This run uses the ASAP7 PDK with modified .lib files. The gates' delay, capacitance and power values were changed, so the results differ from those of the original ASAP7. The other PDK files (.lef, .gds, wire RC) are unchanged.

<file path="src/rtl/sub1p_hs.sv">
// sub1p_hs: three-stage pipelined subtractor, diff = x - y mod 2^WIDTH.
// The operands are split into an LSB part (WIDTH1 bits) and an MSB part
// (WIDTH2 bits). Both parts are subtracted independently in stage 1, and the
// LSB borrow is folded into the MSB part in stage 2. A valid/ready handshake
// with a single global stall lets the block sit between elastic stages.
//
// Ports:
//   clk          rising-edge clock
//   reset        asynchronous, active-low reset
//   x, y         minuend / subtrahend (WIDTH bits)
//   in_valid     x,y valid this cycle
//   in_ready     block accepts x,y this cycle (combinational)
//   diff         x - y mod 2^WIDTH
//   borrow_out   1 when x < y as unsigned
//   ovf          1 on two's-complement overflow of x - y
//   out_valid    diff/borrow_out/ovf valid
//   out_ready    downstream accepts result
//   LSBs_Borrow  test port: borrow bit of the stage-1 LSB register
module sub1p_hs #(
   parameter int WIDTH  = 19,
   parameter int WIDTH1 = 9,
   parameter int WIDTH2 = 10   // WIDTH1 + WIDTH2 must equal WIDTH
) (
   input  logic             clk,
   input  logic             reset,
   input  logic [WIDTH-1:0] x,
   input  logic [WIDTH-1:0] y,
   input  logic             in_valid,
   output logic             in_ready,
   output logic [WIDTH-1:0] diff,
   output logic             borrow_out,
   output logic             ovf,
   output logic             out_valid,
   input  logic             out_ready,
   output logic             LSBs_Borrow
);

   // Whole pipe advances together; it only stalls when a finished result
   // is sitting at the output and downstream refuses it.
   logic en;
   assign en       = !out_valid || out_ready;
   assign in_ready = en;

   // Stage valid bits: [0] input reg, [1] partial differences, [2] output.
   logic [2:0] vld_pipe;
   assign out_valid = vld_pipe[2];

   // Stage 0: split operands.
   logic [WIDTH1-1:0] l1, l2;
   logic [WIDTH2-1:0] l3, l4;
   logic              sx0, sy0;

   // Stage 1: independent part differences, with their borrows in the MSB.
   logic [WIDTH1:0]   r1;
   logic [WIDTH2:0]   r2;
   logic              sx1, sy1;

   // Stage 2: result halves.
   logic [WIDTH1-1:0] s1;
   logic [WIDTH2-1:0] s2;

   // Fold the LSB borrow into the MSB part. A borrow out of either the
   // MSB subtraction or this fold-in means x < y overall; both cannot occur
   // together because r2 in [0, 2^WIDTH2) underflows only when it is zero.
   logic [WIDTH2:0]   t;
   assign t = r2 - {{WIDTH2{1'b0}}, r1[WIDTH1]};

   assign diff        = {s2, s1};
   assign LSBs_Borrow = r1[WIDTH1];

   always_ff @(posedge clk or negedge reset) begin
      if (!reset) begin
         vld_pipe   <= '0;
         l1         <= '0;
         l2         <= '0;
         l3         <= '0;
         l4         <= '0;
         sx0        <= 1'b0;
         sy0        <= 1'b0;
         r1         <= '0;
         r2         <= '0;
         sx1        <= 1'b0;
         sy1        <= 1'b0;
         s1         <= '0;
         s2         <= '0;
         borrow_out <= 1'b0;
         ovf        <= 1'b0;
      end else if (en) begin
         vld_pipe   <= {vld_pipe[1:0], in_valid};
         // stage 0
         l1         <= x[WIDTH1-1:0];
         l2         <= y[WIDTH1-1:0];
         l3         <= x[WIDTH-1:WIDTH1];
         l4         <= y[WIDTH-1:WIDTH1];
         sx0        <= x[WIDTH-1];
         sy0        <= y[WIDTH-1];
         // stage 1
         r1         <= {1'b0, l1} - {1'b0, l2};
         r2         <= {1'b0, l3} - {1'b0, l4};
         sx1        <= sx0;
         sy1        <= sy0;
         // stage 2
         s1         <= r1[WIDTH1-1:0];
         s2         <= t[WIDTH2-1:0];
         borrow_out <= r2[WIDTH2] | t[WIDTH2];
         // Signed overflow: operands of opposite sign and result sign
         // differs from the minuend's sign.
         ovf        <= (sx1 != sy1) && (t[WIDTH2-1] != sx1);
      end
   end

endmodule

</file>
<file path="config.mk">
export PLATFORM = asap7
export DESIGN_NAME = sub1p_hs
export DESIGN_NICKNAME = d
export VERILOG_FILES = /design/src/rtl/sub1p_hs.sv
export SDC_FILE = /design/constraint.sdc
export NUM_CORES = 1
export LEC_CHECK = 0
export ABC_AREA = 0
export BC_NLDM_LIB_FILES = /design/modified/asap7sc7p5t_AO_RVT_FF_nldm_211120.lib /design/modified/asap7sc7p5t_INVBUF_RVT_FF_nldm_220122.lib /design/modified/asap7sc7p5t_OA_RVT_FF_nldm_211120.lib /design/modified/asap7sc7p5t_SIMPLE_RVT_FF_nldm_211120.lib /design/modified/asap7sc7p5t_SEQ_RVT_FF_nldm_220123.lib
export BUFFER_PORTS_ARGS = -buffer_cell BUFx2_ASAP7_75t_R
export CORE_MARGIN = 2.5
export CORE_UTILIZATION = 40
export CORNER = BC
export CTS_BUF_LIST = BUFx8_ASAP7_75t_R
export CTS_CLUSTER_DIAMETER = 10
export DETAILED_ROUTE_END_ITERATION = 16
export GPL_ROUTABILITY_DRIVEN = 0
export PLACE_DENSITY = 0.6
export SLEW_MARGIN = 40
export SYNTH_ARGS = -nofsm -noshare
export SYNTH_HDL_FRONTEND = slang
export SYNTH_SLANG_ARGS = --single-unit
</file>
<file path="constraint.sdc">
# times in ps, capacitances in fF
create_clock -name clk -period 192 [get_ports clk]
set_input_delay 0 -clock clk [delete_from_list [all_inputs] [get_ports clk]]
set_output_delay 0 -clock clk [all_outputs]
set_load 10 [all_outputs]
</file>
<file path="asap7_excerpts/config.mk">
# Excerpt of asap7/config.mk
# A value set with ?= is a default, which the design's own settings replace.
export DONT_USE_CELLS          = *x1p*_ASAP7* *xp*_ASAP7*
export DONT_USE_CELLS          += SDF* ICG*
export IO_PLACER_H             ?= M4
export IO_PLACER_V             ?= M5
export PLACE_DENSITY ?= 0.60
export MIN_ROUTING_LAYER       ?= M2
export MIN_CLK_ROUTING_LAYER   ?= M4
export MAX_ROUTING_LAYER       ?= M7
</file>
<file path="asap7_excerpts/tech.lef">
# Excerpt of asap7/lef/asap7_tech_1x_201209.lef
LAYER M1
  TYPE ROUTING ;
  DIRECTION VERTICAL ;
  PITCH 0.036 ;
  WIDTH 0.018 ;
END M1
LAYER M2
  TYPE ROUTING ;
  DIRECTION HORIZONTAL ;
  WIDTH 0.018 ;
  PITCH 0.045 0.036 ;
END M2
LAYER M3
  TYPE ROUTING ;
  DIRECTION VERTICAL ;
  PITCH 0.036 ;
  WIDTH 0.018 ;
END M3
LAYER M4
  TYPE ROUTING ;
  DIRECTION HORIZONTAL ;
  PITCH 0.048 ;
  WIDTH 0.024 ;
END M4
LAYER M5
  TYPE ROUTING ;
  DIRECTION VERTICAL ;
  PITCH 0.048 ;
  WIDTH 0.024 ;
END M5
LAYER M6
  TYPE ROUTING ;
  DIRECTION HORIZONTAL ;
  PITCH 0.064 ;
  WIDTH 0.032 ;
END M6
LAYER M7
  TYPE ROUTING ;
  DIRECTION VERTICAL ;
  PITCH 0.064 ;
  WIDTH 0.032 ;
  TYPE ROUTING ;
  DIRECTION VERTICAL ;
END M7
# Excerpt of asap7/lef/asap7sc7p5t_28_R_1x_220121a.lef
SITE asap7sc7p5t
  CLASS CORE ;
  SIZE 0.054 BY 0.270 ;
END asap7sc7p5t
</file>
<file path="asap7_excerpts/setRC.tcl">
# Excerpt of asap7/setRC.tcl
# kohm/um and fF/um, for estimates until the routed wires are extracted.
set_layer_rc -layer M2 -resistance 4.62311E-02 -capacitance 1.84542E-01
set_layer_rc -layer M3 -resistance 3.63251E-02 -capacitance 1.53955E-01
set_layer_rc -layer M4 -resistance 2.03083E-02 -capacitance 1.89434E-01
set_layer_rc -layer M5 -resistance 1.93005E-02 -capacitance 1.71593E-01
set_layer_rc -layer M6 -resistance 1.18619E-02 -capacitance 1.76146E-01
set_layer_rc -layer M7 -resistance 1.25311E-02 -capacitance 1.47030E-01
set_wire_rc -signal -resistance 3.23151E-02 -capacitance 1.73323E-01
set_wire_rc -clock -resistance 5.13971E-02 -capacitance 1.44549E-01
</file>
<file path="asap7_excerpts/modified/cells.lib">
/* modified .lib: these are not the original PDK's values */
/* An excerpt, not the whole library; the values are the modified ones that the flow read. It holds,
   for a selection of cell families, the type with the most instances after synthesis (run 1). It
   also covers part of the worst setup path after layout (run 1). Delay tables are given for some
   arcs of that path, cut to the rows and columns near its slews and loads. The other tables are
   samples, cut to their first index points. Units and nominal conditions, the same in each file,
   are given once. Other cells, attributes and tables are omitted. */
/* /design/modified/asap7sc7p5t_AO_RVT_FF_nldm_211120.lib (modified) */
library (asap7sc7p5t_AO_RVT_FF_nldm_211120) {
  delay_model : table_lookup;
  capacitive_load_unit (1,ff);
  leakage_power_unit : "1pW";
  time_unit : "1ps";
  voltage_unit : "1V";
  nom_voltage : 0.77;
  lu_table_template (delay_template_7x7_x1) {
    variable_1 : input_net_transition;
    variable_2 : total_output_net_capacitance;
  }
  power_lut_template (power_template_7x7_x1) {
    variable_1 : input_transition_time;
    variable_2 : total_output_net_capacitance;
  }
  cell (AO21x1_ASAP7_75t_R) {
    area : 0.08748;
    leakage_power () {
      value : 113.181;
    }
    pin (Y) {
      direction : output;
      function : "(A1 * A2) + (B)";
      max_capacitance : 46.08;
      timing () {
        related_pin : "A1";
        timing_sense : positive_unate;
        timing_type : combinational;
        cell_rise (delay_template_7x7_x1) {
          index_1 ("5, 10");
          index_2 ("0.72, 1.44, 2.88");
          values ( \
            "8.24469, 9.76565, 12.4899", \
            "8.83174, 10.3552, 13.0759" \
          );
        }
      }
      internal_power () {
        related_pin : "B";
        when : "(!A1 * !A2)";
        rise_power (power_template_7x7_x1) {
          index_1 ("5, 10, 20");
          index_2 ("0.72, 1.44, 2.88");
          values ( \
            "0.0859485, 0.0899919, 0.0934984", \
            "0.0818216, 0.0851488, 0.0887782", \
            "0.0794052, 0.0824212, 0.0862541" \
          );
        }
      }
    }
    pin (A1) {
      direction : input;
      capacitance : 0.613808;
    }
    pin (A2) {
      direction : input;
      capacitance : 0.627831;
    }
    pin (B) {
      direction : input;
      capacitance : 0.628118;
    }
  }
}
/* /design/modified/asap7sc7p5t_INVBUF_RVT_FF_nldm_220122.lib (modified) */
library (asap7sc7p5t_INVBUF_RVT_FF_nldm_211120) {
  lu_table_template (delay_template_7x7_x1) {
    variable_1 : input_net_transition;
    variable_2 : total_output_net_capacitance;
  }
  cell (BUFx2_ASAP7_75t_R) {
    area : 0.0729;
    leakage_power () {
      value : 90.4577;
    }
    pin (Y) {
      direction : output;
      function : "A";
      max_capacitance : 92.16;
      timing () {
        related_pin : "A";
        timing_sense : positive_unate;
        timing_type : combinational;
        cell_rise (delay_template_7x7_x1) {
          index_1 ("20, 40, 80");
          index_2 ("5.76, 11.52");
          values ( \
            "23.9633, 31.8759", \
            "27.8365, 35.8246", \
            "32.9503, 40.8793" \
          );
        }
      }
    }
    pin (A) {
      direction : input;
      capacitance : 0.542419;
    }
  }
  cell (BUFx6f_ASAP7_75t_R) {
    area : 0.1458;
    pin (Y) {
      direction : output;
      function : "A";
      max_capacitance : 184.32;
      timing () {
        related_pin : "A";
        timing_sense : positive_unate;
        timing_type : combinational;
        cell_rise (delay_template_7x7_x1) {
          index_1 ("20, 40");
          index_2 ("11.52, 23.04, 46.08");
          values ( \
            "20.3232, 25.8574, 36.5127", \
            "23.9895, 29.5218, 40.2282" \
          );
        }
      }
    }
    pin (A) {
      direction : input;
      capacitance : 1.25317;
    }
  }
  cell (INVx1_ASAP7_75t_R) {
    area : 0.04374;
    leakage_power () {
      value : 28.7023;
    }
    pin (Y) {
      direction : output;
      function : "!A";
      max_capacitance : 46.08;
    }
    pin (A) {
      direction : input;
      capacitance : 0.895668;
    }
  }
  cell (INVx2_ASAP7_75t_R) {
    area : 0.05832;
    pin (Y) {
      direction : output;
      function : "!A";
      max_capacitance : 92.16;
      timing () {
        related_pin : "A";
        timing_sense : negative_unate;
        timing_type : combinational;
        cell_rise (delay_template_7x7_x1) {
          index_1 ("10, 20");
          index_2 ("11.52, 23.04");
          values ( \
            "15.1726, 26.6929", \
            "17.8364, 29.2944" \
          );
        }
      }
    }
    pin (A) {
      direction : input;
      capacitance : 1.72979;
    }
  }
}
/* /design/modified/asap7sc7p5t_OA_RVT_FF_nldm_211120.lib (modified) */
library (asap7sc7p5t_OA_RVT_FF_nldm_211120) {
  lu_table_template (delay_template_7x7_x1) {
    variable_1 : input_net_transition;
    variable_2 : total_output_net_capacitance;
  }
  cell (OA21x2_ASAP7_75t_R) {
    area : 0.10206;
    leakage_power () {
      value : 111.289;
    }
    pin (Y) {
      direction : output;
      function : "(A1 * B) + (A2 * B)";
      max_capacitance : 92.16;
      timing () {
        related_pin : "A1";
        timing_sense : positive_unate;
        timing_type : combinational;
        cell_rise (delay_template_7x7_x1) {
          index_1 ("5, 10, 20");
          index_2 ("1.44, 2.88");
          values ( \
            "10.2571, 11.9166", \
            "11.2155, 12.8755", \
            "13.053, 14.6959" \
          );
        }
      }
    }
    pin (A1) {
      direction : input;
      capacitance : 0.704927;
    }
    pin (A2) {
      direction : input;
      capacitance : 0.739279;
    }
    pin (B) {
      direction : input;
      capacitance : 0.725406;
    }
  }
}
/* /design/modified/asap7sc7p5t_SIMPLE_RVT_FF_nldm_211120.lib (modified) */
library (asap7sc7p5t_SIMPLE_RVT_FF_nldm_250407) {
  lu_table_template (delay_template_7x7) {
    variable_1 : input_net_transition;
    variable_2 : total_output_net_capacitance;
  }
  power_lut_template (power_template_7x7) {
    variable_1 : input_transition_time;
    variable_2 : total_output_net_capacitance;
  }
  cell (AND2x2_ASAP7_75t_R) {
    area : 0.08748;
    cell_leakage_power : 132.515;
    leakage_power () {
      value : 132.515;
    }
    pin (Y) {
      direction : output;
      function : "(A * B)";
      max_capacitance : 92.16;
      timing () {
        related_pin : "A";
        timing_sense : positive_unate;
        timing_type : combinational;
        cell_rise (delay_template_7x7) {
          index_1 ("5, 10, 20");
          index_2 ("1.44, 2.88, 5.76");
          values ( \
            "12.021, 14.0794, 17.6301", \
            "12.8234, 14.8798, 18.4258", \
            "14.2554, 16.3227, 19.8792" \
          );
        }
      }
      internal_power () {
        related_pin : "B";
        rise_power (power_template_7x7) {
          index_1 ("5, 10");
          index_2 ("1.44, 2.88");
          values ( \
            "0.363809, 0.375958", \
            "0.358307, 0.368927" \
          );
        }
      }
    }
    pin (A) {
      direction : input;
      capacitance : 0.610769;
    }
    pin (B) {
      direction : input;
      capacitance : 0.623172;
    }
  }
  cell (MAJx2_ASAP7_75t_R) {
    area : 0.13122;
    cell_leakage_power : 182.689;
    leakage_power () {
      value : 182.689;
    }
    pin (Y) {
      direction : output;
      function : "(A * B) + (A * C) + (B * C)";
      max_capacitance : 92.16;
      timing () {
        related_pin : "A";
        timing_sense : positive_unate;
        timing_type : combinational;
        cell_rise (delay_template_7x7) {
          index_1 ("5, 10");
          index_2 ("1.44, 2.88, 5.76");
          values ( \
            "12.2244, 14.1157, 17.3512", \
            "13.2869, 15.1752, 18.4028" \
          );
        }
      }
    }
    pin (A) {
      direction : input;
      capacitance : 0.844914;
    }
    pin (B) {
      direction : input;
      capacitance : 1.6009;
    }
    pin (C) {
      direction : input;
      capacitance : 1.37864;
    }
  }
  cell (NAND2x1_ASAP7_75t_R) {
    area : 0.08748;
    cell_leakage_power : 77.4042;
    leakage_power () {
      value : 77.4042;
    }
    pin (Y) {
      direction : output;
      function : "(!A) + (!B)";
      max_capacitance : 46.08;
      timing () {
        related_pin : "A";
        timing_sense : negative_unate;
        timing_type : combinational;
        cell_rise (delay_template_7x7) {
          index_1 ("5, 10, 20");
          index_2 ("0.72, 1.44, 2.88");
          values ( \
            "7.98759, 10.0499, 14.0588", \
            "9.6758, 11.7504, 15.7866", \
            "12.6631, 15.1316, 19.3269" \
          );
        }
      }
    }
    pin (A) {
      direction : input;
      capacitance : 1.39188;
    }
    pin (B) {
      direction : input;
      capacitance : 1.39391;
    }
  }
  cell (NOR2x1_ASAP7_75t_R) {
    area : 0.08748;
    cell_leakage_power : 62.3871;
    leakage_power () {
      value : 62.3871;
    }
    pin (Y) {
      direction : output;
      function : "(!A * !B)";
      max_capacitance : 46.08;
      timing () {
        related_pin : "A";
        timing_sense : negative_unate;
        timing_type : combinational;
        cell_fall (delay_template_7x7) {
          index_1 ("5, 10, 20");
          index_2 ("1.44, 2.88, 5.76");
          values ( \
            "5.25055, 7.31664, 11.3688", \
            "6.16596, 8.24436, 12.3136", \
            "7.83168, 10.1303, 14.2245" \
          );
        }
      }
    }
    pin (A) {
      direction : input;
      capacitance : 1.56879;
    }
    pin (B) {
      direction : input;
      capacitance : 1.59003;
    }
  }
  cell (OR2x2_ASAP7_75t_R) {
    area : 0.08748;
    cell_leakage_power : 92.9151;
    leakage_power () {
      value : 92.9151;
    }
    pin (Y) {
      direction : output;
      function : "(A) + (B)";
      max_capacitance : 92.16;
      timing () {
        related_pin : "A";
        timing_sense : positive_unate;
        timing_type : combinational;
        cell_rise (delay_template_7x7) {
          index_1 ("5, 10, 20");
          index_2 ("1.44, 2.88, 5.76");
          values ( \
            "9.42724, 10.9817, 13.7221", \
            "10.4573, 12.0078, 14.7532", \
            "12.3987, 13.9491, 16.6873" \
          );
        }
      }
    }
    pin (A) {
      direction : input;
      capacitance : 0.711908;
    }
    pin (B) {
      direction : input;
      capacitance : 0.709332;
    }
  }
  cell (TIEHIx1_ASAP7_75t_R) {
    area : 0.04374;
    cell_leakage_power : 1.59997;
    leakage_power () {
      value : 1.59997;
    }
    pin (H) {
      direction : output;
      function : "1";
    }
  }
  cell (XNOR2x2_ASAP7_75t_R) {
    area : 0.16038;
    cell_leakage_power : 148.19;
    leakage_power () {
      value : 148.19;
    }
    pin (Y) {
      direction : output;
      function : "(A * B) + (!A * !B)";
      max_capacitance : 92.16;
      timing () {
        related_pin : "A";
        timing_sense : non_unate;
        timing_type : combinational;
        cell_rise (delay_template_7x7) {
          index_1 ("5, 10, 20");
          index_2 ("1.44, 2.88, 5.76");
          values ( \
            "19.6985, 21.8526, 25.7198", \
            "20.7962, 22.9553, 26.8187", \
            "22.7173, 24.8737, 28.747" \
          );
        }
      }
    }
    pin (A) {
      direction : input;
      capacitance : 1.04977;
    }
    pin (B) {
      direction : input;
      capacitance : 0.98391;
    }
  }
}
/* /design/modified/asap7sc7p5t_SEQ_RVT_FF_nldm_220123.lib (modified) */
library (asap7sc7p5t_SEQ_RVT_FF_nldm_220123) {
  lu_table_template (delay_template_7x7) {
    variable_1 : input_net_transition;
    variable_2 : total_output_net_capacitance;
  }
  power_lut_template (passive_power_template_7x1) {
    variable_1 : input_transition_time;
  }
  cell (DFFASRHQNx1_ASAP7_75t_R) {
    area : 0.37908;
    leakage_power () {
      value : 348.928;
    }
    pin (QN) {
      direction : output;
      function : "IQN";
      max_capacitance : 46.08;
      timing () {
        related_pin : "CLK";
        timing_sense : non_unate;
        timing_type : rising_edge;
        cell_rise (delay_template_7x7) {
          index_1 ("10, 20, 40");
          index_2 ("1.44, 2.88, 5.76");
          values ( \
            "28.1407, 32.0484, 38.5313", \
            "29.9552, 33.8625, 40.3475", \
            "32.5861, 36.4945, 42.979" \
          );
        }
      }
    }
    pin (CLK) {
      direction : input;
      capacitance : 0.644035;
      internal_power () {
        when : "(!D * !RESETN * !SETN * !QN)";
        rise_power (passive_power_template_7x1) {
          index_1 ("5, 10");
          values ( \
            "0.22746, 0.224169" \
          );
        }
      }
    }
    pin (D) {
      direction : input;
      capacitance : 0.797989;
    }
    pin (RESETN) {
      direction : input;
      capacitance : 1.02772;
    }
    pin (SETN) {
      direction : input;
      capacitance : 1.49051;
    }
    ff (IQN,IQNN) {
      clear : "!SETN";
      clocked_on : "CLK";
      next_state : "!D";
      preset : "!RESETN";
    }
  }
}
</file>
(results with the modified .lib)
### Word-level counts from Yosys, hierarchy flattened

Index checks and enable logic that the tools add are counted.
Widths: inputs -> output; s select.

| word-level totals | value |
|---|---|
| register bits | 87 |

| cells by class | value |
|---|---|
| $add $sub $neg | 3 |
| equal/unequal tests | 2 |
| bitwise logic cells | 1 |
| reductions and logical operators | 3 |

Operators by type and width:

| operator | count |
|---|---|
| $sub 10x10->11 | 1 |
| $sub 11x1->11 | 1 |
| $sub 9x9->10 | 1 |
| $ne 1x1->1 | 2 |
| $logic_and 1x1->1 | 1 |
| $logic_not 1->1 | 1 |
| $logic_or 1x1->1 | 1 |
| $or 1x1->1 | 1 |

### Logic depth before layout (Yosys ltp)

Gate-level depths: netlist (run 1).

| depth | value |
|---|---|
| word-level depth | 3 |
| depth in mapped cells | 9 |

### Least setup slack after synthesis (run 1)

Ideal clock, no wire load.

| timing path | value |
|---|---|
| path kind | reg-to-reg |
| from | register l1[0] |
| to | register r1[3] |
| setup time | 9.7 ps |
| arrival time | 151.5 ps |
| data required time | 182.3 ps |
| setup slack | 30.8 ps |
| stages on the path, launching flop included | 8 |
| path buffers | 0 |
| cell sequence | DFFASRHQNx1 AND2x2 FAx1 INVx1 FAx1 XNOR2x2 XNOR2x2 OA21x2 |

| between the ends | value |
|---|---|
| longest elaborated chain between the ends | 1 |

RTL lines:

| element | line | RTL |
|---|---|---|
| start, declared | 49 | `logic [WIDTH1-1:0] l1, l2;` |
| start signal, assigned | 91 | `l1 <= x[WIDTH1-1:0];` |
| $sub 9x9->10 | 98 | `r1 <= {1'b0, l1} - {1'b0, l2};` |
| end signal, assigned | 98 |  |
| end, declared | 54 | `logic [WIDTH1:0] r1;` |

Every way passes these cells.
A chain may end at the register's enable or synchronous reset.

### Worst setup path in the final report (run 1)

| timing path | value |
|---|---|
| from | register vld_pipe[2] |
| to | output port in_ready |

| between the ends | value |
|---|---|
| longest elaborated chain between the ends | 2 |

RTL lines:

| element | line | RTL |
|---|---|---|
| start, declared | 45 | `logic [2:0] vld_pipe;` |
| start signal, assigned | 89 | `vld_pipe <= {vld_pipe[1:0], in_valid};` |
| $logic_not 1->1 | 41 | `assign en = !out_valid \|\| out_ready;` |
| $logic_or 1x1->1 | 41 |  |
| end, declared | 29 | `output logic in_ready,` |

Every way passes these cells.

### Use of the excerpt's cells after synthesis (run 1)

Cells by type:

| cell | count | area (um^2) |
|---|---|---|
| DFFASRHQNx1 | 85 | 32.222 |
| AO21x1 | 60 | 5.249 |
| INVx1 | 58 | 2.537 |
| AND2x2 | 57 | 4.986 |
| NAND2x1 | 34 | 2.974 |
| XNOR2x2 | 22 | 3.528 |
| NOR2x1 | 19 | 1.662 |
| OA21x2 | 15 | 1.531 |
| BUFx2 | 15 | 1.094 |
| OR2x2 | 7 | 0.612 |
| MAJx2 | 5 | 0.656 |
| BUFx6f | 1 | 0.146 |
| TIEHIx1 | 1 | 0.044 |
| other types (29) | 99 | 13.035 |
| total | 478 | 70.276 |

### Worst setup path after layout (run 1), arc by arc

Loads are pin plus wire capacitance. Wire resistance can move a delay away from a plain table lookup.

| start of the path | value |
|---|---|
| path kind | reg-to-output |
| clock arrival at the launching flip-flop | 43.2 ps |

Arcs:

| cell | arc | edge in and out | input wire delay (ps) | input slew (ps) | fanout | load (fF) | cell delay (ps) | output arrival (ps) |
|---|---|---|---|---|---|---|---|---|
| DFFASRHQNx1 | CLK -> QN | rise -> rise | 0.0 | 16.2 | 2 | 2.59 | 32.3 | 75.5 |
| NOR2x1 | A -> Y | rise -> fall | 0.2 | 17.4 | 2 | 3.20 | 10.0 | 85.7 |
| INVx2 | A -> Y | fall -> rise | 0.3 | 13.2 | 12 | 15.20 | 16.7 | 102.7 |
| BUFx6f | A -> Y | rise -> rise | 0.8 | 39.7 | 31 | 32.84 | 29.3 | 132.7 |
| BUFx2 | A -> Y | rise -> rise | 8.3 | 48.4 | 1 | 10.24 | 34.5 | 175.5 |

| end of the path | value |
|---|---|
| arrival time | 176.6 ps |
| data required time | 192.0 ps |
| setup slack | 15.4 ps |

(results with the modified .lib)
==> results of run 1 <==
[stage by stage]
step           utilization [%]  worst slack (ps)
5_1_grt                   53.6              7.81
3_3_place_gp              47.2              26.9
6_report                  53.6              15.4
3_5_place_dp              47.2              24.1
2_1_floorplan                -              30.8
4_1_cts                   53.6              15.3
[area by class of cell]
class | instances | share of cell area (%)
tie | 85 | 4.06
clock buffer | 10 | 1.91
clock inverter | 6 | 0.382
inverter | 59 | 2.88
multi-input combinational | 310 | 36.6
timing repair buffer | 193 | 15.9
tap | 96 | 3.06
sequential | 85 | 35.2
[kinds of logic (layout without fill, tap and decap cells)]
logic type	after synthesis	in the layout	share of synthesized area, %
flip-flops	85	85	45.9
other	1	85	0.0622
AO/OA/AOI/OAI	129	129	20.5
adder cells (fa/ha/maj)	8	8	1.80
buffers and inverters	82	268	6.45
AND/OR/NAND/NOR	142	142	18.2
XOR/XNOR	31	31	7.12
[flip-flops by register name, indices dropped and copies added (netlist names)]
name	count
borrow_out	1
l1	9
l2	9
l3	10
l4	10
ovf	1
r1	10
r2	11
s1	9
s2	10
sx1	1
sy1	1
vld_pipe	3
[synth_stat cells, drive strengths merged (2+ instances only)]
cell type	count
OR2	9
OAI22	2
OR3	5
OR4	3
AND4	5
AND3	7
FA	3
BUF	23
OA211	13
OAI21	6
AOI22	6
AOI221	3
DFFASRHQN	85
INV	59
XOR2	7
AO221	8
AO31	2
AOI211	2
OA21	15
NAND2	34
AOI21	2
AO21	61
AND2	57
AO22	6
XNOR2	24
NOR2	19
MAJ	5
[worst paths after layout]
kind,end,cells after the start
min reg2reg,r2[10],1
max in group asynchronous,l2[2],4
min,s2[6],4
max,in_ready,4
max reg2reg,r1[7],8
min in group clk,l1[2],5
[critical path, delay by kind of cell (launching register included)]
kind | cells | cell delay (ps)
buffers and inverters | 3 | 81
flip-flops | 1 | 32
AND/OR/NAND/NOR | 1 | 10
[layer usage]
layer  global-route usage [%]  vias up  part of all wire [%]
M1                          -     2015                     -
M2                       11.9     2743                    44
M3                       9.30      159                    46
M4                       1.57       41                   6.3
M5                       2.09        0                   4.2
M6                          0        0                     0
M7                          0        -                     0
[power by group through the flow]
stage | registers [mW] | clock network (mW) | logic (mW)
finish | 0.917 | 0.515 | 1.76
global route | 0.936 | 0.542 | 1.84
CTS | 0.921 | 0.520 | 1.77
detailed placement | 0.930 | 0 | 1.67
global placement | 0.926 | 0 | 1.66
floorplan | 0.884 | 0 | 1.47
[cells in the final DEF (no fill, tap or decap), types with 5 or more instances in the layout]
master	n
XOR2x2	7
AOI22x1	6
NOR2x1	19
MAJx2	5
BUFx8	10
OR3x1	5
AO21x1	60
TIEHIx1	85
AO22x1	6
INVx2	5
AND3x1	7
AND2x2	57
OAI21x1	6
OR2x2	7
AO221x1	8
BUFx2	185
DFFASRHQNx1	85
INVx1	58
OA211x2	13
XNOR2x2	22
NAND2x1	34
BUFx6f	6
OA21x2	15
==> metrics, run 1 <==
mean area per synthesized cell 0.147 sq um; Detailed Place HPWL between 900 and 1000 um; Critical Path End Type output port; initial core utilization 41.2%; drc violations 0; Die Wd between 15 and 20 um; Mapped Area 70.3 sq um; Post-layout nets 788; clock latency on the worst-skew pair 43 ps; dpl cells roughly 700; Clock power frac 16.1%; CTS Sinks between 80 and 90; drt pass-1 iters 3; routed wire length on M4 87 um; Root Driver BUFx8; pwr dens 34900 nW/um^2; via count ~5000; Ports 66; Area contributors post-synth DFFASRHQNx1 (46%), AO21x1 (7.5%), AND2x2 (7.1%); Yosys cell types 42; crit-path cells NOR2x1, INVx2, BUFx6f, BUFx2; dpl cell area roughly 80 sq um; Synth async-reset ratio 100%; die extent in y 18.3 um; clk buf depth 2; share of cells above drive strength 1 46.3%; Post-Syn Instances 478; Period minus WS final about 180 ps; Slew HR 58.0%; H-tree levels 3; Logic pwr share 55.1%; fin cells about 840; Core Footprint between 150 and 200 sq um; fill count around 960; internal power 1.64 mW; Setup Buffers After CTS 0; Max Transition Viols Final 0; largest net degree at the start of global routing 73; GRT Resource Usage Total 5.07%; Net Sw Frac 48.6%; antenna cells 0; Overall Power 3.19 mW; Hold WS 1.04 ps; synth warn 1; routed length per instance 1.63 um; die area 333 sq um; worst hold-check path type input port to asynchronous set/reset pin; Synth-to-Final Area Change 30.2%; grt ovf 0; Routed WL 1380 um; clk_skew 3.51 ps; Crit. Startpoint vld_pipe[2]; flip-flop and latch area 32.2 sq um; maxcap violations 0; R2R setup slack roughly 20 ps; CTS resizes 0; Reg clk slew, reported paths 16 ps; M3 Wirelength roughly 630 um; status completed; sequential area share after synthesis between 40 and 50%; Final period util 92.0%; Final ANT Viol Nets 0; Seq pwr share 28.8%; data required time of the worst path about 190 ps; final setup fails 0; Max Freq around 5700 MHz; Lkg Pwr 59.1 nW; post-synth top area cell DFFASRHQNx1; crit path DAT about 180 ps; Inserted Clock Buffers 9; Worst VDD drop around 7.3 mV; TritonCTS clock tree done; fin area ~91 sq um; CP max FO 31; number of global-route vias before repair 4788; # rows between 40 and 50; PortBufs 65; Final Hold Viols 0; RSZ-0062 raised after global routing false; DR vias/cell 5.87; slowest stage delay, CP 35 ps; # hold bufs at CTS 120; CP Launch Type flop; Multi-input gate area 33.5 sq um; #FFs+latches synth 85; P_sw 1.55 mW; top cell type's share of synthesized area 45.9%; CP Class flop to output port; Synth Flop Type DFFASRHQNx1; setup TNS 0 ps; first-pass GRT wire length 2280 um; reg-to-reg startpoint l1[0]; Slowest-stage cell, CP BUFx2; Starting DRT DRC Count 94; pin slew with the least headroom to its limit 134 ps; M2 WL 603 um
(Power assumes the default switching activity.)
==> run 2: changes to the inputs <==
Settings changed: CORE_ASPECT_RATIO from default to 1.1, CORE_UTILIZATION 40 to 55, PLACE_DENSITY 0.6 to 0.78.
(results with the modified .lib)
==> run 2 against run 1 <==
  * Via count increased by 3.2%
  * Final cell count decreased by 0.59%
  * Non-clock buffer count increased by 6
  * Sequential power about the same
  * First-iteration DRC count decreased by 14%
  * Count of clock-buffer cells in the layout increased by 1
  * Sequential cell count unchanged
  * Worst setup slack got worse by 4.6 ps
  * Hold slack improved by 3.9 ps
  * Critical path type unchanged
==> metrics, run 2 (synthesized netlist as in run 1, its figures left out) <==
status completed; grt ovf 0; CTS Sinks 85; largest net degree at the start of global routing 73; drc violations 0; commonest non-fill, non-tap cell in the layout BUFx2; clock latency on the worst-skew pair between 40 and 50 ps; Worst VDD drop 21.2 mV; clk buf depth 2; Max Freq 5520 MHz; fill count a little over 600; via count 5118; routed length per instance 1.62 um; final setup fails 0; M3 Wirelength 652 um; Lkg Pwr ~60 nW; maxcap violations 0; crit path DAT 181 ps; Die Wd 15.8 um; Routed WL 1360 um; worst hold-check path type input port to flop; setup TNS 0 ps; CP Class flop to output port; Final Hold Viols 0; DR vias/cell 6.10; Post-layout nets 794; GRT Resource Usage Total 6.37%; clk_skew between 3 and 4 ps; drt pass-1 iters 4; CP Launch Type flop; first-pass GRT wire length between 2000 and 2500 um; Synth-to-Final Area Change 30.4%; pwr dens approximately 35000 nW/um^2; die area 266 sq um; dpl cell area 80.6 sq um; H-tree levels 3; Max Transition Viols Final 0; Inserted Clock Buffers 9; antenna cells 0; fin area approximately 92 sq um; Critical Path End Type output port; Reg clk slew, reported paths 15 ps; Period minus WS final around 180 ps; PortBufs between 60 and 70; # rows 43; data required time of the worst path 192 ps; TritonCTS clock tree done; number of global-route vias before repair 4863; initial core utilization around 57%; Ports 66; Starting DRT DRC Count 81; Detailed Place HPWL 951 um; number of flip-flops under the largest register name 11; Slew HR 61.1%; RSZ-0062 raised after global routing false; Most flops, register r2; commonest cells after routing, fill and taps aside BUFx2 (186), DFFASRHQNx1 (85), TIEHIx1 (85), INVx1 (60), AO21x1 (60); Root Driver BUFx8; CP max FO 31; routed wire length on M4 156 um; pin slew with the least headroom to its limit roughly 120 ps; die extent in y 16.9 um; Core Footprint 124 sq um; M2 WL 503 um; share of cells above drive strength 1 a little under half; Final ANT Viol Nets 0; Final period util 94.4%
[run 2: changes by cell type in the layout (fill, tap and decap cells not counted), sizes merged]
cell and change:
BUF +7, INV -2
[run 2: power by group]
part	internal (mW)	total [mW]	switching [mW]	leakage (nW)
logic	0.747	1.77	1.02	39.4
clock network	0.252	0.511	0.258	1.81
registers	0.663	0.916	0.253	18.3
[run 2: per-stage QoR]
| step | std cells | setup WS, ps | utilization (%) | power (mW) | hold WS (ps) |
|---|---|---|---|---|---|
| final | 839 | 10.8 | 73.8 | 3.19 | 4.90 |
| after global routing | 839 | 4.29 | 73.8 | 3.32 | 3.30 |
| after CTS | 839 | 8.53 | 73.8 | 3.20 | 3.71 |
| after detailed placement | 702 | 23.7 | 65.0 | 2.60 | 13.9 |
| after global placement | 702 | 27.4 | 65.0 | 2.58 | 13.8 |
| after floorplan | 562 | 30.8 | - | 2.36 | -11.3 |
[run 2: cell type report]
| cell class | instances | area [sq um] | share of cell area, % |
|---|---|---|---|
| multi-input cells | 310 | 33.5 | 36.5 |
| tie cells | 85 | 3.72 | 4.06 |
| flip-flops and latches | 85 | 32.2 | 35.2 |
| well taps | 86 | 2.51 | 2.74 |
| inverters | 59 | 2.64 | 2.88 |
| clock buffers | 11 | 1.92 | 2.10 |
| clock inverters | 4 | 0.190 | 0.207 |
| repair buffers | 199 | 15.0 | 16.4 |
[run 2: metal layers]
layer | global-route usage, % | up-vias | share of wire (%)
M4 | 2.48 | 40 | 11
M6 | 0 | 0 | 0
M7 | 0 | - | 0
M2 | 14.4 | 2766 | 37
M5 | 2.22 | 0 | 3.5
M1 | - | 2026 | -
M3 | 12.1 | 286 | 48
[run 2: worst max-delay path, cell delays in order, from the launching register on]
cell	delay, ps
DFFASRHQNx1	32
NOR2x1	10
INVx2	21
BUFx6f	27
BUFx3	30
[run 2: worst paths after layout]
| path | slack [ps] | depth (start not counted) | startpoint | to |
|---|---|---|---|---|
| setup / recovery | 11 | 4 | vld_pipe[2] | in_ready |
| hold / removal | 5 | 5 | x[3] | l1[3] |
| setup reg to reg | 20 | 8 | l1[0] | r1[7] |
| hold reg to reg | 27 | 1 | r2[10] | r2[10] |
| max in group asynchronous | 155 | 4 | reset | l3[6] |
| min in group asynchronous | 6 | 4 | reset | s2[6] |
[run 2: timing repair]
item                       in CTS  in global routing
setup buffers                   0                  0
gates resized for setup         0                  1
hold endpoints to repair       58                  0
setup endpoints to repair       0                  1
hold buffers                  122                  0
